===== src/rtl/text_buffer_pkg.sv =====
// text_buffer_pkg: shared constants and state encoding for the text_buffer slice.
//   - control-code values interpreted by the character writer
//   - t_tb_state: FSM state encoding (CLEAR_ALL, IDLE, CLEAR_ROW)
package text_buffer_pkg;

    localparam int CHR_LF        = 'h0A;
    localparam int CHR_CR        = 'h0D;
    localparam int CHR_BS        = 'h08;
    localparam int CHR_FF        = 'h0C;
    localparam int CHR_PRINT_MIN = 'h20;
    localparam int CHR_PRINT_MAX = 'h7E;

    typedef enum logic [1:0] {
        CLEAR_ALL = 2'd0,
        IDLE      = 2'd1,
        CLEAR_ROW = 2'd2
    } t_tb_state;

endpackage


===== src/rtl/text_buffer_if.sv =====
// text_buffer_if: character write stream (valid/ready) into the text buffer.
//   in_char         character code from the writer
//   in_char_valid   in_char valid, held until accepted
//   out_char_ready  buffer accepts in_char this cycle
// Modports: master = character source, slave = text_buffer.
interface text_buffer_if #(
    parameter int CHAR_BITS = 7
) ();
    logic [CHAR_BITS-1:0] in_char;
    logic                 in_char_valid;
    logic                 out_char_ready;

    modport master (output in_char, output in_char_valid, input  out_char_ready);
    modport slave  (input  in_char, input  in_char_valid, output out_char_ready);
endinterface


===== src/rtl/text_buffer_ram.sv =====
// text_buffer_ram: simple dual-port character RAM, one write port and one
// registered read port, read-first on same-address collisions.
//   clk, rst        clock; rst only initialises the read register to FILL
//   we/waddr/wdata  write port
//   raddr/rdata     read port, rdata valid one cycle after raddr
// Out-of-range read addresses return FILL.
module text_buffer_ram #(
    parameter int             DEPTH = 240,
    parameter int             AW    = 8,
    parameter int             DW    = 7,
    parameter logic [DW-1:0]  FILL  = '0
) (
    input  logic          clk,
    input  logic          rst,
    input  logic          we,
    input  logic [AW-1:0] waddr,
    input  logic [DW-1:0] wdata,
    input  logic [AW-1:0] raddr,
    output logic [DW-1:0] rdata
);
    logic [DW-1:0] mem [DEPTH];

    always_ff @(posedge clk) begin
        if (we) mem[waddr] <= wdata;
    end

    // Non-blocking read of mem gives the pre-write value on a collision.
    always_ff @(posedge clk) begin
        if (rst)                    rdata <= FILL;
        else if (raddr < AW'(DEPTH)) rdata <= mem[raddr];
        else                        rdata <= FILL;
    end
endmodule


===== src/rtl/text_buffer.sv =====
// text_buffer: character RAM for the serial-LCD text screen.
// Write side takes a cursor-driven character stream (printables, LF, CR, BS,
// FF); read side maps tile (x,y) to the stored char with one-cycle latency.
// Ports:
//   in_clk, in_rst          clock, synchronous active-high reset
//   wr (text_buffer_if)     in_char / in_char_valid / out_char_ready
//   in_tile_x, in_tile_y    read tile coordinates
//   out_char                char at tile, registered
//   out_cursor_x/_y         current cursor (logical row)
//   out_busy                a clear is in progress
// Build option: TEXT_BUFFER_SCROLL_EN -- newline on the last row scrolls the
// screen (row offset advances); otherwise the cursor wraps to row 0.
module text_buffer
    import text_buffer_pkg::*;
#(
    parameter int                   COLS      = 30,
    parameter int                   ROWS      = 8,
    parameter int                   CHAR_BITS = 7,
    parameter logic [CHAR_BITS-1:0] FILL_CHAR = 7'h20
) (
    input  logic                      in_clk,
    input  logic                      in_rst,
    text_buffer_if.slave              wr,
    input  logic [$clog2(COLS)-1:0]   in_tile_x,
    input  logic [$clog2(ROWS)-1:0]   in_tile_y,
    output logic [CHAR_BITS-1:0]      out_char,
    output logic [$clog2(COLS)-1:0]   out_cursor_x,
    output logic [$clog2(ROWS)-1:0]   out_cursor_y,
    output logic                      out_busy
);
    localparam int XW    = $clog2(COLS);
    localparam int YW    = $clog2(ROWS);
    localparam int DEPTH = COLS * ROWS;
    localparam int AW    = $clog2(DEPTH);

    localparam logic [1:0] S_CLEAR_ALL = CLEAR_ALL;
    localparam logic [1:0] S_IDLE      = IDLE;
    localparam logic [1:0] S_CLEAR_ROW = CLEAR_ROW;

    localparam logic [YW:0]   ROWS_W   = (YW+1)'(ROWS);
    localparam logic [AW-1:0] LAST_ALL = AW'(DEPTH - 1);
    localparam logic [AW-1:0] LAST_ROW = AW'(COLS - 1);

    logic [1:0]    state;
    logic [AW-1:0] cnt;
    logic [XW-1:0] cur_x;
    logic [YW-1:0] cur_y;
    logic [YW-1:0] offset;
    logic [YW-1:0] clr_row;

    // Logical row -> physical row by compare-and-subtract, then linear address.
    function automatic logic [AW-1:0] map_addr(input logic [XW-1:0] x,
                                               input logic [YW-1:0] y,
                                               input logic [YW-1:0] off);
        logic [YW:0] row;
        row = {1'b0, y} + {1'b0, off};
        if (row >= ROWS_W) row = row - ROWS_W;
        return AW'(row) * AW'(COLS) + AW'(x);
    endfunction

    logic xfer, is_print, is_lf, is_cr, is_bs, is_ff, x_last, y_last, nl;

    always_comb begin
        wr.out_char_ready = (state == S_IDLE) && !in_rst;
        xfer     = wr.in_char_valid && wr.out_char_ready;
        is_print = (wr.in_char >= CHAR_BITS'(CHR_PRINT_MIN)) &&
                   (wr.in_char <= CHAR_BITS'(CHR_PRINT_MAX));
        is_lf    = (wr.in_char == CHAR_BITS'(CHR_LF));
        is_cr    = (wr.in_char == CHAR_BITS'(CHR_CR));
        is_bs    = (wr.in_char == CHAR_BITS'(CHR_BS));
        is_ff    = (wr.in_char == CHAR_BITS'(CHR_FF));
        x_last   = (cur_x == XW'(COLS - 1));
        y_last   = (cur_y == YW'(ROWS - 1));
        nl       = xfer && ((is_print && x_last) || is_lf);
    end

    // Write port: clears own the RAM outside IDLE; IDLE writes printables.
    logic                 we;
    logic [AW-1:0]        waddr;
    logic [CHAR_BITS-1:0] wdata;

    always_comb begin
        we    = 1'b0;
        waddr = cnt;
        wdata = FILL_CHAR;
        case (state)
            S_CLEAR_ALL: we = 1'b1;
            S_CLEAR_ROW: begin
                we    = 1'b1;
                waddr = AW'(clr_row) * AW'(COLS) + cnt;
            end
            S_IDLE: begin
                if (xfer && is_print) begin
                    we    = 1'b1;
                    waddr = map_addr(cur_x, cur_y, offset);
                    wdata = wr.in_char;
                end
            end
            default: ;
        endcase
    end

    always_ff @(posedge in_clk) begin
        if (in_rst) begin
            state   <= S_CLEAR_ALL;
            cnt     <= '0;
            cur_x   <= '0;
            cur_y   <= '0;
            offset  <= '0;
            clr_row <= '0;
        end else begin
            case (state)
                S_CLEAR_ALL: begin
                    if (cnt == LAST_ALL) begin
                        state <= S_IDLE;
                        cnt   <= '0;
                    end else begin
                        cnt <= cnt + 1'b1;
                    end
                end
                S_CLEAR_ROW: begin
                    if (cnt == LAST_ROW) begin
                        state <= S_IDLE;
                        cnt   <= '0;
                    end else begin
                        cnt <= cnt + 1'b1;
                    end
                end
                S_IDLE: begin
                    if (xfer && is_ff) begin
                        cur_x  <= '0;
                        cur_y  <= '0;
                        offset <= '0;
                        state  <= S_CLEAR_ALL;
                        cnt    <= '0;
                    end else if (xfer) begin
                        if (is_print)                  cur_x <= x_last ? '0 : cur_x + 1'b1;
                        else if (is_lf || is_cr)       cur_x <= '0;
                        else if (is_bs && cur_x != '0) cur_x <= cur_x - 1'b1;

                        if (nl) begin
                            if (!y_last) begin
                                cur_y <= cur_y + 1'b1;
                            end else begin
`ifdef TEXT_BUFFER_SCROLL_EN
                                // Old top physical row becomes the new bottom row.
                                offset  <= (offset == YW'(ROWS - 1)) ? '0 : offset + 1'b1;
                                clr_row <= offset;
`else
                                cur_y   <= '0;
                                clr_row <= '0;
`endif
                                state <= S_CLEAR_ROW;
                                cnt   <= '0;
                            end
                        end
                    end
                end
                default: begin
                    state <= S_CLEAR_ALL;
                    cnt   <= '0;
                end
            endcase
        end
    end

    text_buffer_ram #(
        .DEPTH (DEPTH),
        .AW    (AW),
        .DW    (CHAR_BITS),
        .FILL  (FILL_CHAR)
    ) u_ram (
        .clk   (in_clk),
        .rst   (in_rst),
        .we    (we),
        .waddr (waddr),
        .wdata (wdata),
        .raddr (map_addr(in_tile_x, in_tile_y, offset)),
        .rdata (out_char)
    );

    assign out_cursor_x = cur_x;
    assign out_cursor_y = cur_y;
    assign out_busy     = (state != S_IDLE) || in_rst;

endmodule


===== src/flat_wrapper.sv =====
// flat-port wrapper written by rule: the top's interface ports become plain ports
module text_buffer_flat import text_buffer_pkg::*;
#(
    parameter int                   COLS      = 30,
    parameter int                   ROWS      = 8,
    parameter int                   CHAR_BITS = 7,
    parameter logic [CHAR_BITS-1:0] FILL_CHAR = 7'h20
)
  (in_clk, in_rst, in_tile_x, in_tile_y, out_char, out_cursor_x, out_cursor_y, out_busy, wr_in_char, wr_in_char_valid, wr_out_char_ready);
  text_buffer_if #(.CHAR_BITS(CHAR_BITS)) wr_i ();
  input  logic in_clk;
  input  logic in_rst;
  input  logic [$clog2(COLS)-1:0] in_tile_x;
  input  logic [$clog2(ROWS)-1:0] in_tile_y;
  output logic [CHAR_BITS-1:0] out_char;
  output logic [$clog2(COLS)-1:0] out_cursor_x;
  output logic [$clog2(ROWS)-1:0] out_cursor_y;
  output logic out_busy;
  input wire logic [$bits(wr_i.in_char)-1:0] wr_in_char;
  input wire logic [$bits(wr_i.in_char_valid)-1:0] wr_in_char_valid;
  output wire logic [$bits(wr_i.out_char_ready)-1:0] wr_out_char_ready;
  assign wr_i.in_char = wr_in_char;
  assign wr_i.in_char_valid = wr_in_char_valid;
  assign wr_out_char_ready = wr_i.out_char_ready;
  text_buffer #(.COLS(COLS), .ROWS(ROWS), .CHAR_BITS(CHAR_BITS), .FILL_CHAR(FILL_CHAR)) u_core (.in_clk(in_clk), .in_rst(in_rst), .wr(wr_i), .in_tile_x(in_tile_x), .in_tile_y(in_tile_y), .out_char(out_char), .out_cursor_x(out_cursor_x), .out_cursor_y(out_cursor_y), .out_busy(out_busy));
endmodule

===== config.mk =====
export PLATFORM = ihp-sg13g2
export DESIGN_NAME = text_buffer_flat
export DESIGN_NICKNAME = d
export VERILOG_FILES = /design/src/rtl/text_buffer_pkg.sv /design/src/rtl/text_buffer_if.sv /design/src/rtl/text_buffer_ram.sv /design/src/rtl/text_buffer.sv /design/src/flat_wrapper.sv
export SDC_FILE = /design/constraint.sdc
export NUM_CORES = 1
export LEC_CHECK = 0
export BUFFER_PORTS_ARGS = -buffer_cell sg13g2_buf_2
export CAP_MARGIN = 10
export CORE_MARGIN = 22
export CORE_UTILIZATION = 67
export CTS_CLUSTER_SIZE = 8
export DETAILED_ROUTE_END_ITERATION = 12
export PLACE_DENSITY = 0.88
export RECOVER_POWER = 25
export SYNTH_ARGS = -nofsm -noshare
export SYNTH_HDL_FRONTEND = slang
export SYNTH_SLANG_ARGS = --single-unit

===== constraint.sdc =====
create_clock -name in_clk -period 3.46 [get_ports in_clk]
set_clock_uncertainty 0.1 [all_clocks]
set_input_delay 0.346 -clock in_clk [delete_from_list [all_inputs] [get_ports in_clk]]
set_output_delay 0.346 -clock in_clk [all_outputs]
set_load 0.01 [all_outputs]

-- Word-level counts from Yosys, hierarchy flattened
Memories as Yosys holds them, arrays and structs flattened. A register that Yosys moved wholly into a read port is not among the register bits.
Cells that the tools add are included.
- flip-flop bits (word level): 18
- RAM bits: 1680
- output and inout bits: 17
- memories kept: 1
- add/subtract/negate cells: 8
- multipliers: 2
- magnitude comparators: 5
- equality and inequality tests: 16
- muxes and demuxes: 36
- bitwise operators: 1
- reduce and logical (&&, ||, !) cells: 23
- memory list (memory ; depth ; bits a word ; rd ports ; clocked after memory_dff ; wr ports ; RTL line ; text):
    u_core.u_ram.mem ; 240 ; 7 ; 1 ; 1 ; 1 ; text_buffer_ram.sv:21 ; logic [DW-1:0] mem [DEPTH];
- operators by type and width (kind ; count):
    $mux 8 ; 8
    $mux 5 ; 6
    $eq 7x4->1 const B ; 4
    $pmux 8 s3 ; 1
    $add 8x5->8 ; 2
    $mux 4 ; 4
    $mul 4x4->7 const B ; 2
    $mux 7 ; 2
    $mux 2 ; 6
    $mux 3 ; 4
    $ne 3x2->1 const B ; 3
    $reduce_and 3->1 ; 3
    $add 8x1->8 const B ; 1
    $eq 8x5->1 const B ; 1
    $eq 8x8->1 const B ; 1
    $ge 3x4->1 const B ; 2
    $logic_and 1x1->1 ; 8
    $lt 8x8->1 const B ; 1
    $sub 3x4->4 const B ; 2
    $ge 7x6->1 const B ; 1
    $le 7x7->1 const B ; 1
    $ne 2x1->1 const B ; 3
    $pmux 2 s3 ; 1
    $add 5x1->5 const B ; 1
    17 further kinds ; 23

-- Depth between registers and ports, before layout
Gate-level depths: netlist (run 1).
- depth in word-level cells: 10
- gate-level depth with buffers: 16
- mapped depth without buffers: 10

-- Modules after synthesis
Synthesis (run 1) repeated with hierarchy kept, for this count alone.
- cells, all modules: 5915
- area, all modules: 150978.8 µm²
- modules (own cells, without submodules) (module ; instances ; cells each ; area an instance (µm²) ; seq. area each (µm²)):
    text_buffer_ram ; 1 ; 5636 ; 147644.4 ; 82644.1
    text_buffer ; 1 ; 279 ; 3334.5 ; 881.8

-- Least setup slack after synthesis (run 1)
No wires, ideal clock.
- kind: input to register
- from: input in_rst
- to: memory u_core.u_ram.mem[160][0]
- arrival: 1.875 ns
- path slack: 1.367 ns
- stages: 16
- cell sequence: buf_8 > inv_2 > and3_2 > buf_8 > and2_2 > buf_16 > mux2_2 > buf_8 > or2_2 > buf_8 > nor2_2 > buf_8 > nand2_2 > nand2b_2 > buf_8 > mux2_1
- word-level cells in the longest chain between the ends: 8
- elaborated cells between the ends (all ways): 12
- RTL lines (what ; RTL line ; text):
    from (decl) ; flat_wrapper.sv:12 ; input logic in_rst;
    $logic_not 1->1 * ; text_buffer.sv:64 ; wr.out_char_ready = (state == S_IDLE) && !in_rst;
    $logic_and 1x1->1 * ; text_buffer.sv:64 ;
    $logic_and 1x1->1 * ; text_buffer.sv:65 ; xfer = wr.in_char_valid && wr.out_char_ready;
    $logic_and 1x1->1 * ; text_buffer.sv:93 ; if (xfer && is_print) begin
    $mux 1 ; text_buffer.sv:93 ;
    $pmux 1 s2 ; text_buffer.sv:86 ; case (state)
    $mux 1 ; text_buffer_ram.sv:24 ; if (we) mem[waddr] <= wdata;
    $mux 1 (implied by the code) ; text_buffer_ram.sv:24 ;
    to (decl) ; text_buffer_ram.sv:21 ;
Every way passes the cells marked *; elsewhere a longest branch is shown, timed or not.

-- Final worst setup path (run 1)
- from: input wr_in_char[1]
- to: memory u_core.u_ram.mem[217][1]
- word-level cells in the longest chain between the ends: 7
- elaborated cells between the ends (all ways): 12
- RTL lines (what ; RTL line ; text):
    from (decl) ; flat_wrapper.sv:19 ; input wire logic [$bits(wr_i.in_char)-1:0] wr_in_char;
    $ge 7x6->1 / $le 7x7->1 (equally long branches) ; text_buffer.sv:66, text_buffer.sv:67 ;
    $logic_and 1x1->1 ; text_buffer.sv:66 ; is_print = (wr.in_char >= CHAR_BITS'(CHR_PRINT_MIN)) &&
    $logic_and 1x1->1 ; text_buffer.sv:93 ;
    $mux 1 ; text_buffer.sv:93 ;
    $pmux 1 s2 ; text_buffer.sv:86 ;
    $mux 1 ; text_buffer_ram.sv:24 ;
    $mux 1 (implied by the code) ; text_buffer_ram.sv:24 ;
Parallel ways exist; a longest one is shown, timed or not.

==> results of run 1 <==
==> worst register-to-register path, delay by kind of cell, from the launching register on <==
| family | cells | stage delay [ns] |
|---|---|---|
| mux | 2 | 0.54 |
| flops | 1 | 0.24 |
| buf+inv | 2 | 0.53 |
| simple gates | 7 | 1.73 |
==> state kept, by name, indices dropped and copies added (netlist names) <==
signal	flops
u_core.u_ram.rdata	7
u_core.out_cursor_x	5
u_core.state	2
u_core.u_ram.mem	1680
u_core.out_cursor_y	3
u_core.cnt	8
==> cell type report <==
cell class                      instances  area, um2
Sequential cell                      1705      83500
Multi-Input combinational cell       2957      57900
Fill cell                            7864      55600
Clock buffer                          274      12400
Tie cell                             1705      12400
Timing Repair Buffer                  705       5700
Inverter                               31        172
Clock inverter                          1       5.44
==> cells in the mapped netlist (5+ instances only) <==
cell           count  area [um2]
or4_1              5        72.6
nor2b_2            5        63.5
nor3_2             6        98.0
mux4_1           509       19400
a221oi_1           9         131
nor4_1            12         131
or2_1             10        90.7
mux2_1          1755       31800
inv_1             28         152
nor2_1            50         363
buf_1            213        1550
nand2_1          103         748
o21ai_1           33         299
nand4_1           11         120
nor2b_1            9        81.6
nand2b_2          23         334
buf_4            124        1800
nand2b_1          20         181
nor3_1            17         154
nand3_1           73         662
buf_16            43        1950
xnor2_1           13         189
a21o_1             7        88.9
nand2_2           35         381
a21oi_1           27         245
buf_2             60         544
nor2_2           145        1580
dlygate4sd2_1      6        87.1
dfrbpq_1        1705       83500
and2_1            34         308
a21oi_2            5        72.6
a22oi_1           21         228
buf_8            240        5660
nand3b_1           5        63.5
==> metrics by stage <==
stage           util  power, mW  cells
6_report       0.756       46.6   7378
4_1_cts        0.757       46.5   7378
2_1_floorplan      -       29.0   7088
3_3_place_gp   0.703       29.3   7102
3_5_place_dp   0.703       29.3   7102
5_1_grt        0.756       47.4   7378
==> final timing paths <==
path / from / end / slack [ns] / depth (start not counted)
max: wr_in_char[1] / u_core.u_ram.mem[217][1] / 0.18 / 13
min: wr_in_char[0] / u_core.out_cursor_y[0] / 0.14 / 4
max reg2reg: u_core.state[0] / u_core.u_ram.mem[217][1] / 0.19 / 11
min reg2reg: u_core.u_ram.mem[62][3] / u_core.u_ram.mem[62][3] / 0.21 / 1
==> layer usage <==
layer   up-vias  wire, um  global-route usage
Metal5        -       320            0.000481
Metal4       15     13100             0.00998
Metal3     1409    125000               0.208
Metal2    23496    153000               0.331
Metal1    23760         -                   -
==> logic make-up (layout without fill, tap and decap cells) <==
logic type / Yosys count / after routing / share of synthesized area
flip-flops: 1705 / 1705 / 0.544
buffers and inverters: 721 / 1011 / 0.0770
multiplexers: 2267 / 2267 / 0.334
XOR/XNOR: 15 / 15 / 0.00142
AO/OA/AOI/OAI: 102 / 102 / 0.00693
AND/OR/NAND/NOR: 573 / 573 / 0.0362
other: 1 / 1705 / 0.0000473
==> power by group <==
group	internal, mW	total [mW]	switching, mW
combinational	1.29	2.34	1.05
clock	11.5	17.4	5.91
sequential	26.8	26.8	0.0396
==> layout by cell type, fill, tap and decap left out, types with 21 or more instances in the layout <==
cell      count
buf_2       119
nor2_2      112
o21ai_1      33
nand2b_1     28
a22oi_1      21
a21oi_1      28
and2_1       35
nand2_2      24
nand3_1      73
nand2_1     114
buf_16      275
tiehi      1705
buf_1       555
inv_1        30
nor2_1       83
mux2_1     1758
mux4_1      509
dfrbpq_1   1705
==> metrics.txt, run 1 <==
fmax=305 MHz; Initial Utilization=0.674; DRT iter0 DRCs=2974; port bufs=34; antenna fix cells=0; Tapcells=0; core region area=228000 um2; Synth Warn #=1; Worst Setup Path Type=input port to flop; CP required=3.68 ns; final wirelength=291 mm; via/cell ratio=6.60; Final ANT Viol Nets=0; syn avg cell area=28.5 um2; DRC=0; CP Launch Type=input port; Final #Nets=7386; critical path arrival=3.50 ns; GRT Overall Usage=0.134; failing checks=max-fanout violations; dpl cell area=160000 um2; Peak VDD IR=5870 uV; Synth cell types=45; WL per Instance=39.4 um; largest net degree at the start of global routing=17; Clock Path Buffers=4; pwr/cell area=271 nW/um2; fin crit share=0.949; largest fanout on the critical path=8; latest clock arrival within the worst-skew pair=0.44 ns; Worst-Margin Slew=0.800 ns; crit-path max cell delay=0.44 ns; unrepaired setup endpoints after global routing=false; RePlAce Congestion=0.501; Final setup viols=0; vias in the first global route=51540; CP Cell Sequence=dlygate4sd3_1 > buf_2 > and3_1 > a21oi_2 > and2_1 > buf_1 > mux2_1 > nand2b_1 > nor2_1 > buf_4 > nand2_1 > nor2_1 > mux2_1; CP max stage cell=nor2_1; PnR worst setup slack=0.178 ns; Final Hold Fails=0; Resized cells post-CTS=0; family with the most delay on the worst path=simple AND/OR/NAND/NOR gates; row count=126; first-pass GRT wire length=425 mm; proportion of synthesized chip area in sequential cells=0.544; min Tclk post-route=3.28 ns; max-fanout violation count=1; Fin Setup TNS=0 ns; Synth Register Bits=1705; setup repair bufs after CTS=0; fin area=172000 um2; IO Pins=35; Clock transition at path regs=0.02 ns; CTS root buffer=buf_16; Worst Path Buf+Inv=4; Syn Inst Count=5384; Primary FF master, synth=dfrbpq_1; Area Growth Syn to Fin=12.1%; Sinks on Clock Net=1705; Worst setup EP type=flop; Slew Limit Headroom=0.681; initial antenna violation count=2; vias post-DR=48680; GRT Residual Overflow=0; max-cap violation count=0; P_leak=4820 nW; Final Max Tran Viols=0; hold crit path type=input port to flop; die area=273000 um2; DIE WIDTH=523 um; htree depth=5; post-DP HPWL=212 mm; number of buffers created by CTS=263; Die Span Y=523 um; CTS Hold Bufs=1; WHS=0.142 ns; Post-Syn Area=153000 um2; share of post-route cells with drive strength above 1=0.0793; worst slack, placed=0.270 ns; Pre-antenna DRT Iters=5; CTS tree=done; status=finished, violations left
No activity file was read; power rests on OpenSTA's default activity.
==> inputs of run 2 (changes only) <==
Settings changed: CORE_UTILIZATION 67 to 48, PLACE_DENSITY 0.88 to 0.66, REMOVE_ABC_BUFFERS set to 1.
==> metrics.txt, run 2 (synthesized netlist as in run 1, its figures left out) <==
Die Span Y=609 um; IO Pins=35; final-layout fill cell count=15747; largest net degree at the start of global routing=17; Clock Path Buffers=4; CP Cell Sequence=nor2b_1 > and3_2 > and2_2 > buf_1 > mux2_2 > or2_2 > nor2_2 > nand2_1 > nor2_1 > mux2_1; number of buffers created by CTS=263; RePlAce Congestion=0.469; port bufs=34; GRT Residual Overflow=0; pwr/cell area=270 nW/um2; Final Max Tran Viols=0; fin crit share=0.924; latest clock arrival within the worst-skew pair=0.45 ns; critical path arrival=3.42 ns; max-fanout violation count=1; CP required=3.68 ns; WL per Instance=39.3 um; CTS root buffer=buf_16; hold crit path type=input port to flop; GRT Overall Usage=0.0995; failing checks=max-fanout violations; initial antenna violation count=2; most frequent cells in the layout=1755 x mux2_1, 1705 x dfrbpq_1, 1705 x tiehi, 542 x buf_1, 509 x mux4_1; first-pass GRT wire length=424 mm; commonest non-fill, non-tap cell in the layout=mux2_1; Resized cells post-CTS=0; CTS Hold Bufs=2; via/cell ratio=6.22; Worst setup EP type=flop; max-cap violation count=0; PnR worst setup slack=0.263 ns; Worst-Margin Slew=0.740 ns; final wirelength=292 mm; CTS tree=done; vias post-DR=46125; htree depth=5; Final ANT Viol Nets=0; largest fanout on the critical path=8; min Tclk post-route=3.20 ns; share of post-route cells with drive strength above 1=0.0891; Final #Nets=7428; Worst Setup Path Type=flop to flop; vias in the first global route=50902; core region area=318000 um2; die area=371000 um2; status=finished, violations left; Clock transition at path regs=0.02 ns; unrepaired setup endpoints after global routing=false; Sinks on Clock Net=1705; Area Growth Syn to Fin=12.6%; fmax=313 MHz; row count=149; largest register by flop count=u_core.u_ram.mem; CP max stage cell=nor2_1; max reg flops=1680; post-DP HPWL=219 mm; CP Launch Type=flop; crit-path max cell delay=0.62 ns; Final setup viols=0; DRT iter0 DRCs=1899; biggest regs=u_core.u_ram.mem (1680), u_core.cnt (8), u_core.u_ram.rdata (7); Final Total Pwr=46.7 mW; Final Hold Fails=0; DIE WIDTH=609 um; DRC=0; setup repair bufs after CTS=0; Initial Utilization=0.482; Pre-antenna DRT Iters=5; worst slack, placed=0.307 ns; Slew Limit Headroom=0.705; Tapcells=0; Peak VDD IR=5880 uV; P_leak=10300 nW
[run 2: cell types whose count changed in the layout (fill, tap and decap cells not counted), sizes merged]
cell | before | now
antennanp | 0 | 1
buf | 977 | 1019
dlygate4sd3 | 1 | 2
dlygate4sd2 | 1 | 0
[run 2: per-stage QoR]
stage	area [um2]	TNS, ns	hold slack (ns)	instances	utilization
floorplan	154000	-1892.19	0.199	6398	-
global placement	161000	0	0.208	7143	0.505
detailed placement	161000	0	0.209	7143	0.505
CTS	173000	0	0.0253	7420	0.544
global route	173000	0	0.0539	7420	0.543
finish	173000	0	0.178	7421	0.543
[run 2: worst paths after layout]
check,from,endpoint,slack (ns),depth (start not counted)
min reg2reg,u_core.u_ram.mem[70][0],u_core.u_ram.mem[70][0],0.21,1
max reg2reg,u_core.state[0],u_core.u_ram.mem[128][4],0.26,10
min,in_rst,u_core.state[1],0.18,3
max,u_core.state[0],u_core.u_ram.mem[128][4],0.26,10
[run 2: power by group]
group	internal (mW)	switching, mW
registers	26.8	0.0343
logic	1.30	1.04
clock network	11.5	6.03
[run 2: metal layers]
metal	routed length, um	GRT usage
Metal2	151000	0.230
Metal3	137000	0.171
Metal4	4030	0.000863
Metal5	291	0.000335
[run 2: area by class of cell]
type	instances	area [um2]	share of cell area
Sequential cell	1705	83500	0.483
Tie cell	1705	12400	0.0716
Clock buffer	274	12400	0.0719
Multi-Input combinational cell	2957	58000	0.335
Inverter	31	172	0.000997
Timing Repair Buffer	747	6420	0.0371
Antenna cell	1	5.44	0.0000315
Clock inverter	1	5.44	0.0000315
[run 2: worst max-delay path: cells and delay by family (launching register included)]
kind	cells	cell delay [ns]
buffers and inverters	1	0.20
flip-flops	1	0.25
multiplexers	2	0.53
AND/OR/NAND/NOR	7	1.98
